`config.mk`:
```
export PLATFORM = ihp-sg13g2
export DESIGN_NAME = y_fetch_seq_flat
export DESIGN_NICKNAME = d
export VERILOG_FILES = /design/src/rtl/y_fetch_seq_if.sv /design/src/rtl/y_fetch_seq.sv /design/src/flat_wrapper.sv
export SDC_FILE = /design/constraint.sdc
export NUM_CORES = 1
export LEC_CHECK = 0
export ABC_AREA = 1
export BUFFER_PORTS_ARGS = -buffer_cell sg13g2_buf_2
export CORE_UTILIZATION = 45
export CTS_CLUSTER_SIZE = 4
export DETAILED_ROUTE_END_ITERATION = 8
export PLACE_DENSITY = 0.75
export SYNTH_ARGS = -nofsm -noshare
export SYNTH_HDL_FRONTEND = slang
export SYNTH_SLANG_ARGS = --single-unit
```
`constraint.sdc`:
```
create_clock -name clk -period 3.4 [get_ports clk]
set_input_delay 0.85 -clock clk [delete_from_list [all_inputs] [get_ports clk]]
set_output_delay 0.85 -clock clk [all_outputs]
set_load 0.01 [all_outputs]
```
`src/rtl/y_fetch_seq_if.sv`:
```
// Fetch-sequencer bus: redirect/control inputs and PC/status outputs.
// Sequencer uses the slave modport; the driving pipeline uses master.
interface y_fetch_seq_if #(
  parameter int W  = 32,
  parameter int CW = 16
) ();
  logic [W-1:0]  entryPoint;
  logic          stall;
  logic          br_taken;
  logic [W-1:0]  br_target;
  logic          jump;
  logic [W-1:0]  jump_target;
  logic          call;
  logic          ret;
  logic          halt_req;
  logic          resume;
  logic [W-1:0]  pc;
  logic          pc_valid;
  logic [1:0]    state;
  logic [CW-1:0] ins_count;
  logic          ras_empty;
  logic          ras_full;
  logic          err;

  modport master (
    output entryPoint, stall, br_taken, br_target, jump, jump_target,
    output call, ret, halt_req, resume,
    input  pc, pc_valid, state, ins_count, ras_empty, ras_full, err
  );

  modport slave (
    input  entryPoint, stall, br_taken, br_target, jump, jump_target,
    input  call, ret, halt_req, resume,
    output pc, pc_valid, state, ins_count, ras_empty, ras_full, err
  );
endinterface

```
`src/rtl/y_fetch_seq.sv`:
```
// Instruction-fetch PC sequencer with RESET/RUN/HALT control and a circular
// return-address stack; the stack exists only when Y_FETCH_RAS_EN is defined.
module y_fetch_seq #(
  parameter int W         = 32,
  parameter int STEP      = 4,
  parameter int RAS_DEPTH = 4,
  parameter int CW        = 16
) (
  input logic        clk,
  input logic        INT,
  y_fetch_seq_if.slave bus
);
  typedef enum logic [1:0] {
    ST_RESET = 2'b00,
    ST_RUN   = 2'b01,
    ST_HALT  = 2'b10
  } state_t;

  state_t        state_r;
  logic [W-1:0]  pc_r;
  logic [CW-1:0] cnt_r;
  logic [W-1:0]  pc_seq_s;
  logic [W-1:0]  pc_next_s;
  logic          fetch_s;

  assign pc_seq_s = pc_r + W'(STEP);
  // A fetch retires only when the sequencer actually advances this cycle.
  assign fetch_s  = (state_r == ST_RUN) & ~bus.stall & ~bus.halt_req;

`ifdef Y_FETCH_RAS_EN
  localparam int PW = $clog2(RAS_DEPTH);

  logic [W-1:0] ras_mem_r [RAS_DEPTH];
  logic [PW-1:0] sp_r;
  logic [PW:0]   depth_r;
  logic          err_r;
  logic          push_s;
  logic          pop_s;
  logic          err_set_s;

  // Next-PC selection: ret > call > jump > branch > sequential.
  always_comb begin
    pc_next_s = pc_seq_s;
    push_s    = 1'b0;
    pop_s     = 1'b0;
    err_set_s = 1'b0;
    if (bus.ret) begin
      if (depth_r != '0) begin
        pop_s     = 1'b1;
        pc_next_s = ras_mem_r[sp_r - PW'(1)];
      end else begin
        err_set_s = 1'b1;
        pc_next_s = bus.entryPoint;
      end
    end else if (bus.call) begin
      push_s    = 1'b1;
      pc_next_s = bus.jump_target;
    end else if (bus.jump) begin
      pc_next_s = bus.jump_target;
    end else if (bus.br_taken) begin
      pc_next_s = bus.br_target;
    end else begin
      pc_next_s = pc_seq_s;
    end
  end

  assign bus.ras_empty = (depth_r == '0);
  assign bus.ras_full  = (depth_r == (PW+1)'(RAS_DEPTH));
  assign bus.err       = err_r;
`else
  // Next-PC selection without a stack: call degrades to jump, ret is ignored.
  always_comb begin
    pc_next_s = pc_seq_s;
    if (bus.call | bus.jump) begin
      pc_next_s = bus.jump_target;
    end else if (bus.br_taken) begin
      pc_next_s = bus.br_target;
    end else begin
      pc_next_s = pc_seq_s;
    end
  end

  assign bus.ras_empty = 1'b1;
  assign bus.ras_full  = 1'b0;
  assign bus.err       = 1'b0;
`endif

  // Sequencer FSM, PC, retire counter and return stack.
  always_ff @(posedge clk) begin
    if (INT) begin
      state_r <= ST_RESET;
      pc_r    <= bus.entryPoint;
      cnt_r   <= '0;
`ifdef Y_FETCH_RAS_EN
      sp_r    <= '0;
      depth_r <= '0;
      err_r   <= 1'b0;
`endif
    end else begin
      case (state_r)
        ST_RESET: state_r <= ST_RUN;
        ST_RUN: begin
          if (bus.halt_req) begin
            state_r <= ST_HALT;
          end else if (!bus.stall) begin
            pc_r <= pc_next_s;
            if (cnt_r != {CW{1'b1}}) begin
              cnt_r <= cnt_r + CW'(1);
            end
`ifdef Y_FETCH_RAS_EN
            // Full stack keeps depth and silently overwrites the oldest slot.
            if (push_s) begin
              ras_mem_r[sp_r] <= pc_seq_s;
              sp_r            <= sp_r + PW'(1);
              if (depth_r != (PW+1)'(RAS_DEPTH)) begin
                depth_r <= depth_r + (PW+1)'(1);
              end
            end else if (pop_s) begin
              sp_r    <= sp_r - PW'(1);
              depth_r <= depth_r - (PW+1)'(1);
            end
            if (err_set_s) begin
              err_r <= 1'b1;
            end
`endif
          end
        end
        ST_HALT: begin
          if (bus.resume && !bus.halt_req) begin
            state_r <= ST_RUN;
          end
        end
        default: state_r <= ST_RESET;
      endcase
    end
  end

  assign bus.pc        = pc_r;
  assign bus.pc_valid  = fetch_s;
  assign bus.state     = state_r;
  assign bus.ins_count = cnt_r;
endmodule
```
`src/flat_wrapper.sv`:
```
// flat-port wrapper written by rule: the top's interface ports become plain ports
module y_fetch_seq_flat 
#(
  parameter int W         = 32,
  parameter int STEP      = 4,
  parameter int RAS_DEPTH = 4,
  parameter int CW        = 16
)
  (clk, INT, bus_entryPoint, bus_stall, bus_br_taken, bus_br_target, bus_jump, bus_jump_target, bus_call, bus_ret, bus_halt_req, bus_resume, bus_pc, bus_pc_valid, bus_state, bus_ins_count, bus_ras_empty, bus_ras_full, bus_err);
  y_fetch_seq_if #(.W(W), .CW(CW)) bus_i ();
  input logic clk;
  input logic INT;
  input wire logic [$bits(bus_i.entryPoint)-1:0] bus_entryPoint;
  input wire logic [$bits(bus_i.stall)-1:0] bus_stall;
  input wire logic [$bits(bus_i.br_taken)-1:0] bus_br_taken;
  input wire logic [$bits(bus_i.br_target)-1:0] bus_br_target;
  input wire logic [$bits(bus_i.jump)-1:0] bus_jump;
  input wire logic [$bits(bus_i.jump_target)-1:0] bus_jump_target;
  input wire logic [$bits(bus_i.call)-1:0] bus_call;
  input wire logic [$bits(bus_i.ret)-1:0] bus_ret;
  input wire logic [$bits(bus_i.halt_req)-1:0] bus_halt_req;
  input wire logic [$bits(bus_i.resume)-1:0] bus_resume;
  output wire logic [$bits(bus_i.pc)-1:0] bus_pc;
  output wire logic [$bits(bus_i.pc_valid)-1:0] bus_pc_valid;
  output wire logic [$bits(bus_i.state)-1:0] bus_state;
  output wire logic [$bits(bus_i.ins_count)-1:0] bus_ins_count;
  output wire logic [$bits(bus_i.ras_empty)-1:0] bus_ras_empty;
  output wire logic [$bits(bus_i.ras_full)-1:0] bus_ras_full;
  output wire logic [$bits(bus_i.err)-1:0] bus_err;
  assign bus_i.entryPoint = bus_entryPoint;
  assign bus_i.stall = bus_stall;
  assign bus_i.br_taken = bus_br_taken;
  assign bus_i.br_target = bus_br_target;
  assign bus_i.jump = bus_jump;
  assign bus_i.jump_target = bus_jump_target;
  assign bus_i.call = bus_call;
  assign bus_i.ret = bus_ret;
  assign bus_i.halt_req = bus_halt_req;
  assign bus_i.resume = bus_resume;
  assign bus_pc = bus_i.pc;
  assign bus_pc_valid = bus_i.pc_valid;
  assign bus_state = bus_i.state;
  assign bus_ins_count = bus_i.ins_count;
  assign bus_ras_empty = bus_i.ras_empty;
  assign bus_ras_full = bus_i.ras_full;
  assign bus_err = bus_i.err;
  y_fetch_seq #(.W(W), .STEP(STEP), .RAS_DEPTH(RAS_DEPTH), .CW(CW)) u_core (.clk(clk), .INT(INT), .bus(bus_i));
endmodule
```
`ihp-sg13g2_excerpts/config.mk`:
```
# From ihp-sg13g2/config.mk (excerpt)
# A value set with ?= is a default, which the design's own settings replace.
export DONT_USE_CELLS += \
sg13g2_lgcp_1 \
sg13g2_sighold \
sg13g2_slgcp_1 \
sg13g2_dfrbp_2
export IO_PLACER_V ?= Metal2
export IO_PLACER_H ?= Metal3
export MIN_ROUTING_LAYER    ?= Metal2
export MAX_ROUTING_LAYER    ?= Metal5
```
`ihp-sg13g2_excerpts/tech.lef`:
```
# From ihp-sg13g2/lef/sg13g2_tech.lef (excerpt)
LAYER Metal1
  TYPE ROUTING ;
  DIRECTION HORIZONTAL ;
  PITCH 0.42 ;
  WIDTH 0.16 ;
END Metal1
LAYER Metal2
  TYPE ROUTING ;
  DIRECTION VERTICAL ;
  PITCH 0.48 ;
  WIDTH 0.20 ;
END Metal2
LAYER Metal3
  TYPE ROUTING ;
  DIRECTION HORIZONTAL ;
  PITCH 0.42 ;
  WIDTH 0.20 ;
END Metal3
LAYER Metal4
  TYPE ROUTING ;
  DIRECTION VERTICAL ;
  PITCH 0.48 ;
  WIDTH 0.20 ;
END Metal4
LAYER Metal5
  TYPE ROUTING ;
  DIRECTION HORIZONTAL ;
  PITCH 0.42 ;
  WIDTH 0.20 ;
END Metal5
# From ihp-sg13g2/lef/sg13g2_stdcell.lef (excerpt)
SITE CoreSite
  CLASS CORE ;
  SIZE 0.48 BY 3.78 ;
END CoreSite
```
`ihp-sg13g2_excerpts/setRC.tcl`:
```
# From ihp-sg13g2/setRC.tcl (excerpt)
# Resistance in kohm and capacitance in pF, per um of wire. Final timing uses extracted values instead.
set_layer_rc -layer Metal2 -resistance 2.53519E-03 -capacitance 1.69121E-04
set_layer_rc -layer Metal3 -resistance 1.54329E-03 -capacitance 1.82832E-04
set_layer_rc -layer Metal4 -resistance 6.31424E-04 -capacitance 1.66454E-04
set_layer_rc -layer Metal5 -resistance 6.84051E-04 -capacitance 8.57431E-05
set_wire_rc -signal -resistance 2.07259E-03 -capacitance 1.73072E-04
set_wire_rc -clock -resistance 2.48603E-03 -capacitance 1.44812E-04
```
`ihp-sg13g2_excerpts/cells.lib`:
```
/* An excerpt, not the whole library; the values are those that the flow read. It holds, for a
   selection of cell families, the type with the most total area after synthesis (run 1). It also
   covers part of the worst setup path after synthesis (run 1). Some of that path's arcs have their
   delay table, with only the index points near the path's slews and loads. The other tables are
   samples, cut to their first index points. Everything else is left out. */
/* ihp-sg13g2/lib/sg13g2_stdcell_typ_1p20V_25C.lib */
library (sg13g2_stdcell_typ_1p20V_25C) {
  delay_model : table_lookup;
  capacitive_load_unit (1,pf);
  leakage_power_unit : "1pW";
  time_unit : "1ns";
  voltage_unit : "1V";
  nom_temperature : 25;
  nom_voltage : 1.2;
  operating_conditions (sg13g2_stdcell_typ_1p20V_25C) {
    process : 1;
    temperature : 25;
    voltage : 1.2;
  }
  lu_table_template (TIMING_DELAY_7x7ds1) {
    variable_1 : input_net_transition;
    variable_2 : total_output_net_capacitance;
  }
  power_lut_template (passive_POWER_7x1ds1) {
    variable_1 : input_transition_time;
  }
  cell (sg13g2_a21oi_1) {
    area : 9.072;
    cell_leakage_power : 114.477;
    pin (Y) {
      direction : "output";
      function : "!((A1*A2)+B1)";
    }
    pin (A1) {
      direction : "input";
      capacitance : 0.00301392;
    }
    pin (A2) {
      direction : "input";
      capacitance : 0.00304949;
    }
    pin (B1) {
      direction : "input";
      capacitance : 0.00287829;
    }
  }
  cell (sg13g2_dfrbpq_1) {
    area : 48.9888;
    cell_leakage_power : 510.516;
    pin (Q) {
      direction : "output";
      function : "IQ";
      timing () {
        related_pin : "CLK";
        timing_sense : non_unate;
        timing_type : rising_edge;
        cell_rise (TIMING_DELAY_7x7ds1) {
          index_1 ("0.0186, 0.0966, 0.174");
          index_2 ("0.0234, 0.039");
          values ( \
            "0.221556, 0.264872", \
            "0.259702, 0.303134", \
            "0.28525, 0.328671" \
          );
        }
      }
    }
    pin (CLK) {
      direction : "input";
      capacitance : 0.00276968;
      internal_power () {
        rise_power (passive_POWER_7x1ds1) {
          index_1 ("0.0186, 0.0966");
          values ( \
            "0.0110468, 0.0106605" \
          );
        }
      }
    }
    pin (D) {
      direction : "input";
      capacitance : 0.00141962;
    }
    pin (RESET_B) {
      direction : "input";
      capacitance : 0.00508666;
    }
    ff (IQ,IQN) {
      clear : "RESET_B'";
      clocked_on : "CLK";
      next_state : "D";
    }
  }
  cell (sg13g2_nand2b_1) {
    area : 9.072;
    cell_leakage_power : 128.618;
    pin (Y) {
      direction : "output";
      function : "!(!A_N*B)";
      timing () {
        related_pin : "B";
        timing_sense : negative_unate;
        timing_type : combinational;
        cell_rise (TIMING_DELAY_7x7ds1) {
          index_1 ("0.0186, 0.0966, 0.174");
          index_2 ("0.001, 0.0234");
          values ( \
            "0.0261567, 0.0904872", \
            "0.0523392, 0.133828", \
            "0.0661732, 0.168479" \
          );
        }
      }
    }
    pin (A_N) {
      direction : "input";
      capacitance : 0.00224218;
    }
    pin (B) {
      direction : "input";
      capacitance : 0.00302537;
    }
  }
  cell (sg13g2_nand3_1) {
    area : 9.072;
    pin (Y) {
      direction : "output";
      function : "!(A*B*C)";
      timing () {
        related_pin : "A";
        timing_sense : negative_unate;
        timing_type : combinational;
        cell_fall (TIMING_DELAY_7x7ds1) {
          index_1 ("0.0186, 0.0966, 0.174");
          index_2 ("0.001, 0.0234");
          values ( \
            "0.0439296, 0.180243", \
            "0.0694206, 0.217081", \
            "0.0856332, 0.252329" \
          );
        }
      }
    }
    pin (A) {
      direction : "input";
      capacitance : 0.00287977;
    }
    pin (B) {
      direction : "input";
      capacitance : 0.00300949;
    }
    pin (C) {
      direction : "input";
      capacitance : 0.00297917;
    }
  }
  cell (sg13g2_nor2_1) {
    area : 7.2576;
    cell_leakage_power : 82.9235;
    pin (Y) {
      direction : "output";
      function : "!(A+B)";
    }
    pin (A) {
      direction : "input";
      capacitance : 0.00304068;
    }
    pin (B) {
      direction : "input";
      capacitance : 0.00291906;
    }
  }
  cell (sg13g2_nor3_2) {
    area : 16.3296;
    pin (Y) {
      direction : "output";
      function : "!(A+B+C)";
      timing () {
        related_pin : "C";
        timing_sense : negative_unate;
        timing_type : combinational;
        cell_rise (TIMING_DELAY_7x7ds1) {
          index_1 ("0.0186, 0.0966, 0.174, 0.3294");
          index_2 ("0.001, 0.0468");
          values ( \
            "0.0462979, 0.253526", \
            "0.0695274, 0.282839", \
            "0.0837911, 0.313448", \
            "0.103388, 0.372808" \
          );
        }
      }
    }
    pin (A) {
      direction : "input";
      capacitance : 0.00575969;
    }
    pin (B) {
      direction : "input";
      capacitance : 0.0057518;
    }
    pin (C) {
      direction : "input";
      capacitance : 0.00557185;
    }
  }
  cell (sg13g2_o21ai_1) {
    area : 9.072;
    cell_leakage_power : 126.64;
    pin (Y) {
      direction : "output";
      function : "!((A1+A2)*B1)";
    }
    pin (A1) {
      direction : "input";
      capacitance : 0.00337155;
    }
    pin (A2) {
      direction : "input";
      capacitance : 0.0033406;
    }
    pin (B1) {
      direction : "input";
      capacitance : 0.00320963;
    }
  }
}
```
Yosys cells after proc, flatten, opt, wreduce, memory -nomap -nowiden:

Cells that the tools add are included.

* output and inout port bits: 54
* bits in registers: 50

* add/sub/neg operators: 2
* equality and inequality tests: 7
* bitwise operators: 5
* reductions and logical operators: 7
* multiplexer cells: 9

Operators with widths (number)
* 32-bit two-way mux: 6
* 32-bit by 3-bit adder with 32-bit output (second input constant): 1
* 16-bit by 1-bit adder with 16-bit output (second input constant): 1
* 16-bit != test (second input constant): 1
* 2-bit != test (second input constant): 3
* 2-bit case mux with 3 select lines: 1
* 2-bit two-way mux: 2
* 4-bit AND reduction: 1
* 3-bit AND reduction: 1
* 1-bit bitwise AND: 2
* 2-bit by 1-bit == test with 1-bit output (second input constant): 1
* 2-bit == test (second input constant): 1
* 2-bit zero test: 1
* 2-bit by 1-bit != test with 1-bit output (second input constant): 1
* 1-bit NOT: 2
* 2-bit AND reduction: 1
* 2-bit nonzero test: 1
* 1-bit logical AND: 1
* 1-bit zero test: 1
* 1-bit OR: 1

Logic depth before layout (Yosys ltp):

Gate-level depths: netlist (run 1).

* depth in word-level cells: 7
* depth in mapped cells: 21
* mapped depth without buffers: 21

Worst setup path before layout (run 1):

Ideal clock, no wire load.

* path kind: reg-to-reg
* start point: register u_core.pc_r[2] (netlist: u_core.bus.pc[2])
* end point: register u_core.pc_r[30] (netlist: u_core.bus.pc[30])
* cell stages (with the launch flop): 19
* setup slack: 869 ps
* data arrival time: 2413 ps
* cells stage by stage: dfrbpq_1 > nand2_2 > nor3_2 > nand4_1 > nor3_2 > nand4_1 > nor3_2 > nand4_1 > nor3_2 > nand3_1 > nor3_2 > nand3_1 > nor3_2 > nand2b_1 > nand3_1 > nand2b_1 > nand2_2 > nand2b_2 > nand2_2

* word-level cells in the longest chain between the ends: 7

RTL lines
* from (decl): RTL line y_fetch_seq.sv:20 `logic [W-1:0] pc_r;`
* from (signal assigned): RTL line y_fetch_seq.sv:92 `pc_r <= bus.entryPoint;`
* from (signal assigned): RTL line y_fetch_seq.sv:106 `pc_r <= pc_next_s;`
* 32-bit by 3-bit adder with 32-bit output: RTL line y_fetch_seq.sv:26 `assign pc_seq_s = pc_r + W'(STEP);`
* 32-bit two-way mux: RTL line y_fetch_seq.sv:76 `end else if (bus.br_taken) begin`
* 32-bit two-way mux: RTL line y_fetch_seq.sv:74 `if (bus.call | bus.jump) begin`
* 32-bit two-way mux: RTL line y_fetch_seq.sv:105 `end else if (!bus.stall) begin`
* 32-bit two-way mux: RTL line y_fetch_seq.sv:103 `if (bus.halt_req) begin`
* 32-bit two-way mux: RTL line y_fetch_seq.sv:100 `case (state_r)`
* 32-bit two-way mux: RTL line y_fetch_seq.sv:90 `if (INT) begin`

Every way passes these cells. The select of a mux whose other input is x is not followed.
A chain may end at the register's enable or synchronous reset.

Final worst setup path (run 1):

Ends and elaborated chain as after synthesis.

The excerpt's cells in the synthesized netlist (run 1):

Instances and area
* dfrbpq_1: number 50, total area 2449.4 um^2
* o21ai_1: number 84, total area 762.0 um^2
* a21oi_1: number 55, total area 499.0 um^2
* nor2_1: number 56, total area 406.4 um^2
* nand2b_1: number 32, total area 290.3 um^2
* nand3_1: number 27, total area 244.9 um^2
* nor3_2: number 6, total area 98.0 um^2
* other types (19): number 180, total area 1473.2 um^2
* all cells: number 490, total area 6223.3 um^2

Cell delays on the worst setup path before layout (run 1):

Ideal clock, no wire load.

* path kind: reg-to-reg
* launch clock arrival: 0.0000 ns

Arcs
* dfrbpq_1: timing arc CLK->Q, transitions rise->rise, slew at the input 0.0000 ns, load capacitance 0.0247 pF, arc delay 0.2160 ns, arrival at the output 0.2160 ns
* nand2_2: timing arc A->Y, transitions rise->fall, slew at the input 0.1083 ns, load capacitance 0.0139 pF, arc delay 0.0856 ns, arrival at the output 0.3017 ns
* nor3_2: timing arc C->Y, transitions fall->rise, slew at the input 0.0672 ns, load capacitance 0.0111 pF, arc delay 0.1074 ns, arrival at the output 0.4091 ns
* nand4_1: timing arc A->Y, transitions rise->fall, slew at the input 0.1112 ns, load capacitance 0.0136 pF, arc delay 0.1934 ns, arrival at the output 0.6024 ns
* nor3_2: timing arc C->Y, transitions fall->rise, slew at the input 0.1898 ns, load capacitance 0.0111 pF, arc delay 0.1374 ns, arrival at the output 0.7398 ns
* nand4_1: timing arc A->Y, transitions rise->fall, slew at the input 0.1281 ns, load capacitance 0.0166 pF, arc delay 0.2249 ns, arrival at the output 0.9647 ns
* nor3_2: timing arc C->Y, transitions fall->rise, slew at the input 0.2214 ns, load capacitance 0.0139 pF, arc delay 0.1577 ns, arrival at the output 1.1223 ns
* nand4_1: timing arc A->Y, transitions rise->fall, slew at the input 0.1480 ns, load capacitance 0.0166 pF, arc delay 0.2323 ns, arrival at the output 1.3546 ns
* nor3_2: timing arc C->Y, transitions fall->rise, slew at the input 0.2240 ns, load capacitance 0.0110 pF, arc delay 0.1432 ns, arrival at the output 1.4978 ns
* nand3_1: timing arc A->Y, transitions rise->fall, slew at the input 0.1323 ns, load capacitance 0.0111 pF, arc delay 0.1472 ns, arrival at the output 1.6450 ns
* nor3_2: timing arc C->Y, transitions fall->rise, slew at the input 0.1284 ns, load capacitance 0.0123 pF, arc delay 0.1297 ns, arrival at the output 1.7747 ns
* nand3_1: timing arc A->Y, transitions rise->fall, slew at the input 0.1264 ns, load capacitance 0.0139 pF, arc delay 0.1650 ns, arrival at the output 1.9396 ns
* nor3_2: timing arc C->Y, transitions fall->rise, slew at the input 0.1484 ns, load capacitance 0.0147 pF, arc delay 0.1463 ns, arrival at the output 2.0859 ns
* nand2b_1: timing arc A_N->Y, transitions rise->rise, slew at the input 0.1429 ns, load capacitance 0.0029 pF, arc delay 0.1037 ns, arrival at the output 2.1896 ns
* nand3_1: timing arc A->Y, transitions rise->fall, slew at the input 0.0389 ns, load capacitance 0.0029 pF, arc delay 0.0624 ns, arrival at the output 2.2520 ns
* nand2b_1: timing arc B->Y, transitions fall->rise, slew at the input 0.0525 ns, load capacitance 0.0057 pF, arc delay 0.0526 ns, arrival at the output 2.3046 ns
* nand2_2: timing arc A->Y, transitions rise->fall, slew at the input 0.0438 ns, load capacitance 0.0055 pF, arc delay 0.0451 ns, arrival at the output 2.3497 ns
* nand2b_2: timing arc B->Y, transitions fall->rise, slew at the input 0.0352 ns, load capacitance 0.0057 pF, arc delay 0.0315 ns, arrival at the output 2.3812 ns
* nand2_2: timing arc A->Y, transitions rise->fall, slew at the input 0.0314 ns, load capacitance 0.0014 pF, arc delay 0.0322 ns, arrival at the output 2.4134 ns

* data arrival time: 2.4134 ns
* required time: 3.2821 ns
* setup slack: 0.8688 ns

==> reports/metrics.yaml, run 1 <==
worst-path-buf-inv: 1
critPathSlowestCell: "nand4_1"
cts_sinks: 50
antenna_found_initial: 0
min_period_ns: 2.97
clk_latency_ns: 0.23
hold_class: "flop to flop"
dpl_cell_area_mm2: 0.00800
drv_cap: 0
worstHoldPathCells: 2
finalMaxSlewViolations: 0
hold_viol_final: 0
drcViolationCount: 0
ys_ff_latch: 50
vias: 3789
worstPathRequired_ns: 3.52
p_total_w: 0.00137
wire_per_inst_um: 22.2
yosysMostFrequentCell: "o21ai_1"
fp.dieH_um: 153
busiest_layer: "Metal2"
place.gp.congestion: 0.574
worstMarginPinSlew_ns: 0.269
synth_area_leaders: "dfrbpq_1 (39%), o21ai_1 (12%), a21oi_1 (8.0%)"
setup_viol: 0
cp-start-kind: "flop"
synth_area_leader_cell: "dfrbpq_1"
initialDrtViolationCount: 156
grt_usage: 0.0917
ioPinCount: 159
synth_warnings: 1
die_area_mm2: 0.0233
die_x_um: 153
max_freq_mhz: 337
ys.flop_type: "dfrbpq_1"
multi_input_area_mm2: 0.00318
path_max_fanout: 5
final_cells: 720
root_buffer: "buf_4"
r2r.worst_path.cells: 19
syn_to_final_growth_pct: 31.5
ys_types: 26
grt_pass1_wl_um: 24600
wl_um: 16000
n_fill_cell: 796
dp_cells: 703
netlist_area_mm2: 0.00622
cp.arrival_ns: 3.09
cts_buffer_depth: 2
dp_hpwl_um: 13500
use_metal4: 0
grt.metal2_usage: 0.234
end_kind: "flop"
first_global_vias: 3921
synth_top_area_frac: 0.394
relSlewSlack: 0.893
hold_path_end: "u_core.bus.ins_count[15]"
n_tap_cell: 0
reg2reg_to: "u_core.bus.pc[30]"
leakagePower_nw: 347
crit_type: "flop to flop"
clock-skew-final_ns: 0.00631
final_area_mm2: 0.00818
ir_worst_vdd_uv: 1630
routed_via_density: 5.26
start_util: 0.469
num_antenna_cells: 0
crit_chain: "nand2_2, nor3_2, nand4_1, nor3_2, nand4_1, nor3_2, nand4_1, buf_4, nor3_2, nand3_1, nor3_2, nand3_1, nor3_2, nand2b_1, nand3_1, nand2b_1, nand2_2, nand2b_2, nand2_2"
grt_max_degree: 9
drive_above_1_share: 0.249
rsz0062_at_grt: "no"
fin_nets: 821
timing.final.crit_share: 0.873
worstHoldStart: "u_core.bus.ins_count[15]"
coreArea_mm2: 0.0133
regToRegSetupSlack_ns: 0.43
slowest_delay_ns: 0.29
crit_top_cell: "nor3_2"
syn_avg_cell_area_um2: 12.7
outcome: "completed"
netlist_top_cells_count: "o21ai_1 (84), nor2_1 (56), a21oi_1 (55)"
drv_fanout: 0
ys_seq_area_frac: 0.394
cts_made_buffers: 9
overflow: 0
std_cell_rows: 30
fin_hold_ws_ns: 0.320
path_delay_family: "simple AND/OR/NAND/NOR gates"
reg2reg_from: "u_core.bus.pc[2]"
seq_area_mm2: 0.00245
cts_tree: "built"
grt_use_metal3: 0.144
tns_ns: 0
powerDensity_mw_per_mm2: 168
drtPass1Iterations: 4
cts.reportedPaths.clkPinSlew_ns: 0.05
antenna_left: 0
syn_inst: 490
io_buffers: 154
htree_levels: 3
==> where the power goes <==
group	switching [W]	total, W	internal [W]
combinational	0.000143	0.000257	0.000114
clock	0.000135	0.000238	0.000103
sequential	0.0000299	0.000878	0.000848
total	0.000308	0.00137	0.00106
==> layout make-up <==
class / count / area share
multi-input combinational: 353 / 0.389
sequential: 50 / 0.299
timing repair buffer: 194 / 0.207
tie: 53 / 0.0470
inverter: 55 / 0.0375
clock buffer: 9 / 0.0160
clock inverter: 6 / 0.00399
==> metal layers <==
| metal | wire [µm] | part of all wire | up-vias |
|---|---|---|---|
| Metal1 | - | - | 2073 |
| Metal2 | 8370 | 0.52 | 1643 |
| Metal3 | 7050 | 0.44 | 71 |
| Metal4 | 547 | 0.034 | 2 |
| Metal5 | 35 | 0.0022 | - |
==> worst max path at each step <==
stage	startpoint	to	cells after the start
6_report	u_core.bus.pc[2]	u_core.bus.pc[30]	19
5_1_grt	u_core.bus.pc[2]	u_core.bus.pc[30]	19
4_1_cts	u_core.bus.pc[2]	u_core.bus.pc[30]	18
3_5_place_dp	u_core.bus.pc[2]	u_core.bus.pc[30]	18
3_3_place_gp	u_core.bus.pc[2]	u_core.bus.pc[31]	19
2_1_floorplan	u_core.bus.pc[2]	u_core.bus.pc[30]	18
==> worst register-to-register path, stage by stage (launching register included) <==
cell,delay (ns)
dfrbpq_1,0.24
nand2_2,0.11
nor3_2,0.14
nand4_1,0.24
nor3_2,0.17
nand4_1,0.29
nor3_2,0.19
nand4_1,0.16
buf_4,0.11
nor3_2,0.12
nand3_1,0.16
nor3_2,0.16
nand3_1,0.21
nor3_2,0.19
nand2b_1,0.12
nand3_1,0.07
nand2b_1,0.06
nand2_2,0.05
nand2b_2,0.03
nand2_2,0.03
==> per-stage QoR <==
step	utilization	worst slack (ns)
floorplan	-	0.869
global placement	0.602	0.497
detailed placement	0.602	0.361
CTS	0.614	0.333
global route	0.616	0.0583
finish	0.616	0.432
==> logic make-up after synthesis <==
family	count (synthesis)	share of synthesized area
and+or+nand+nor	196	0.270
AOI/OAI and AO/OA	152	0.230
buffers and inverters	85	0.0927
DFF	50	0.394
xor gates and xnor gates	5	0.0117
other	2	0.00233
==> layout by cell type (no fill, tap or decap), types with 10 or more instances in the layout <==
cell	Yosys	routed
buf_1	24	39
a21oi_1	55	55
dfrbpq_1	50	50
nand2b_1	32	32
nand2_1	36	36
nor3_1	18	18
nor2_1	56	56
buf_4	5	10
o21ai_1	84	84
nand3_1	27	27
buf_2	0	154
tiehi	1	51
inv_1	53	59
==> repair_timing <==
item                       in CTS  in global routing
resized for setup               0                  0
hold buffers                    0                  0
setup buffers                   0                  2
setup endpoints to repair       0                  2
==> state kept, by name, summed over array words and instances, names as in the netlist <==
signal	count
u_core.bus.state	2
u_core.bus.ins_count	16
u_core.bus.pc	32
Note: power is estimated with default switching activity, not from simulation.
==> run 2: changes to the inputs <==
--- a/config.mk
+++ b/config.mk
@@ -7,8 +7,8 @@
 export LEC_CHECK = 0
 export ABC_AREA = 1
 export BUFFER_PORTS_ARGS = -buffer_cell sg13g2_buf_2
+export CORE_ASPECT_RATIO = 0.8
 export CORE_UTILIZATION = 45
-export CTS_CLUSTER_SIZE = 4
 export DETAILED_ROUTE_END_ITERATION = 8
 export PLACE_DENSITY = 0.75
 export SYNTH_ARGS = -nofsm -noshare
==> reports/metrics.yaml, run 2 (synthesis results as in run 1) <==
grt_max_degree: 9
grt_pass1_wl_um: 25100
ioPinCount: 159
leakagePower_nw: 362
wl_um: 16300
antenna_found_initial: 0
syn_to_final_growth_pct: 31.4
ctsHoldBuffers: 0
clkPwrFrac: 0.173
crit_top_cell: "nor3_2"
path_delay_family: "simple AND/OR/NAND/NOR gates"
overflow: 0
reg2reg_from: "u_core.bus.pc[2]"
cts_setup_buffers: 0
critPathSlowestCell: "nand4_1"
route.metal3.wl_um: 7180
clock-skew-final_ns: 0.00459
cts_resized: 0
grt_usage: 0.0936
std_cell_rows: 27
io_buffers: 154
tns_ns: 0
num_antenna_cells: 0
timing.final.crit_share: 0.876
drcViolationCount: 0
hold_path_end: "u_core.bus.pc[0]"
regToRegSetupSlack_ns: 0.42
most-common-layout-cells: "buf_2 (155), o21ai_1 (84), inv_1 (59), nor2_1 (56), a21oi_1 (55)"
worstPathRequired_ns: 3.52
drv_fanout: 0
finalMaxSlewViolations: 0
coreArea_mm2: 0.0134
cts_sinks: 50
cts.reportedPaths.clkPinSlew_ns: 0.05
crit_type: "flop to flop"
relSlewSlack: 0.874
worstHoldPathCells: 2
place.gp.congestion: 0.563
worst-path-buf-inv: 2
power_switching_w: 0.000307
powerDensity_mw_per_mm2: 168
cp.arrival_ns: 3.10
routed_via_density: 5.35
setup_viol: 0
die_area_mm2: 0.0233
slowest_delay_ns: 0.26
metal4_length_um: 410
rsz0062_at_grt: "no"
r2r.worst_path.cells: 20
cts_tree: "built"
die_x_um: 166
n_fill_cell: 763
p_seq_frac: 0.640
cts_made_buffers: 9
vias: 3848
dpl_cell_area_mm2: 0.00799
worstMarginPinSlew_ns: 0.316
n_tap_cell: 0
fin_nets: 820
cell_internal_pwr_w: 0.00106
largest_reg_flops: 32
ir_worst_vdd_uv: 2250
p_sw_frac: 0.224
outcome: "completed"
initialDrtViolationCount: 248
root_buffer: "buf_4"
drv_cap: 0
start_util: 0.465
drive_above_1_share: 0.250
final_area_mm2: 0.00818
first_global_vias: 3954
min_period_ns: 2.98
dp_hpwl_um: 13600
crit_chain: "nand2_2, nor3_2, nand4_1, buf_4, nor3_2, nand4_1, nor3_2, nand4_1, buf_1, nor3_2, nand3_1, nor3_2, nand3_1, nor3_2, nand3_1, nand3_1, nand2_1, nand2_2, nand2_2, nand2_2"
fp.dieH_um: 140
cp-start-kind: "flop"
reg2reg_to: "u_core.bus.pc[31]"
comb_power_share: 0.187
antenna_left: 0
max_freq_mhz: 336
wire_per_inst_um: 22.7
hold_viol_final: 0
end_kind: "flop"
wl_metal2_um: 8690
final_common_cell: "buf_2"
hold_class: "flop to flop"
path_max_fanout: 5
worstHoldStart: "u_core.bus.pc[0]"
drtPass1Iterations: 4
clk_latency_ns: 0.23
htree_levels: 3
cts_buffer_depth: 2
[run 2: metrics by stage]
stage	worst slack, ns	utilization	std cells	total power, W	hold WS (ns)
after floorplan	0.869	-	541	0.00102	0.306
after global placement	0.557	0.597	702	0.00114	0.291
after detailed placement	0.400	0.597	702	0.00114	0.295
after CTS	0.371	0.610	717	0.00138	0.311
after global routing	0.0812	0.611	719	0.00144	0.332
final	0.421	0.611	719	0.00137	0.313
[run 2: worst max-delay path by stage]
| stage | start | end | slack [ns] | cells after the start |
|---|---|---|---|---|
| 2_1_floorplan | u_core.bus.pc[2] | u_core.bus.pc[30] | 0.87 | 18 |
| 3_3_place_gp | u_core.bus.pc[2] | u_core.bus.pc[31] | 0.56 | 20 |
| 3_5_place_dp | u_core.bus.pc[2] | u_core.bus.pc[31] | 0.40 | 20 |
| 4_1_cts | u_core.bus.pc[2] | u_core.bus.pc[31] | 0.37 | 20 |
| 5_1_grt | u_core.bus.pc[2] | u_core.bus.pc[30] | 0.08 | 20 |
| 6_report | u_core.bus.pc[2] | u_core.bus.pc[31] | 0.42 | 20 |
[run 2: routing by layer]
metal / GRT usage / vias to the layer above / part of all wire
Metal5: 0 / - / 0
Metal4: 0 / 0 / 0.025
Metal3: 0.151 / 79 / 0.44
Metal2: 0.233 / 1700 / 0.53
Metal1: - / 2069 / -
[run 2: power by group through the flow]
| stage | Clock, W | Combinational (W) | Sequential [W] |
|---|---|---|---|
| 2_1_floorplan | 0 | 0.000132 | 0.000893 |
| 3_3_place_gp | 0 | 0.000251 | 0.000886 |
| 3_5_place_dp | 0 | 0.000254 | 0.000889 |
| 4_1_cts | 0.000250 | 0.000256 | 0.000878 |
| 5_1_grt | 0.000272 | 0.000286 | 0.000883 |
| 6_report | 0.000238 | 0.000256 | 0.000879 |
[run 2: worst reg2reg max path, stage delays in order, from the launching register on]
cell      delay (ns)
dfrbpq_1        0.24
nand2_2         0.10
nor3_2          0.14
nand4_1         0.15
buf_4           0.12
nor3_2          0.12
nand4_1         0.26
nor3_2          0.23
nand4_1         0.14
buf_1           0.15
nor3_2          0.13
nand3_1         0.16
nor3_2          0.16
nand3_1         0.20
nor3_2          0.19
nand3_1         0.13
nand3_1         0.07
nand2_1         0.07
nand2_2         0.04
nand2_2         0.05
nand2_2         0.03
[run 2: final cells by class]
| cell class | count | area [µm²] | area share |
|---|---|---|---|
| clock inverters | 6 | 32.7 | 0.00399 |
| repair buffers | 193 | 1690 | 0.207 |
| tie cells | 53 | 385 | 0.0470 |
| multi-input cells | 353 | 3180 | 0.389 |
| inverters | 55 | 307 | 0.0375 |
| clock buffers | 9 | 131 | 0.0160 |
| flip-flops and latches | 50 | 2450 | 0.300 |
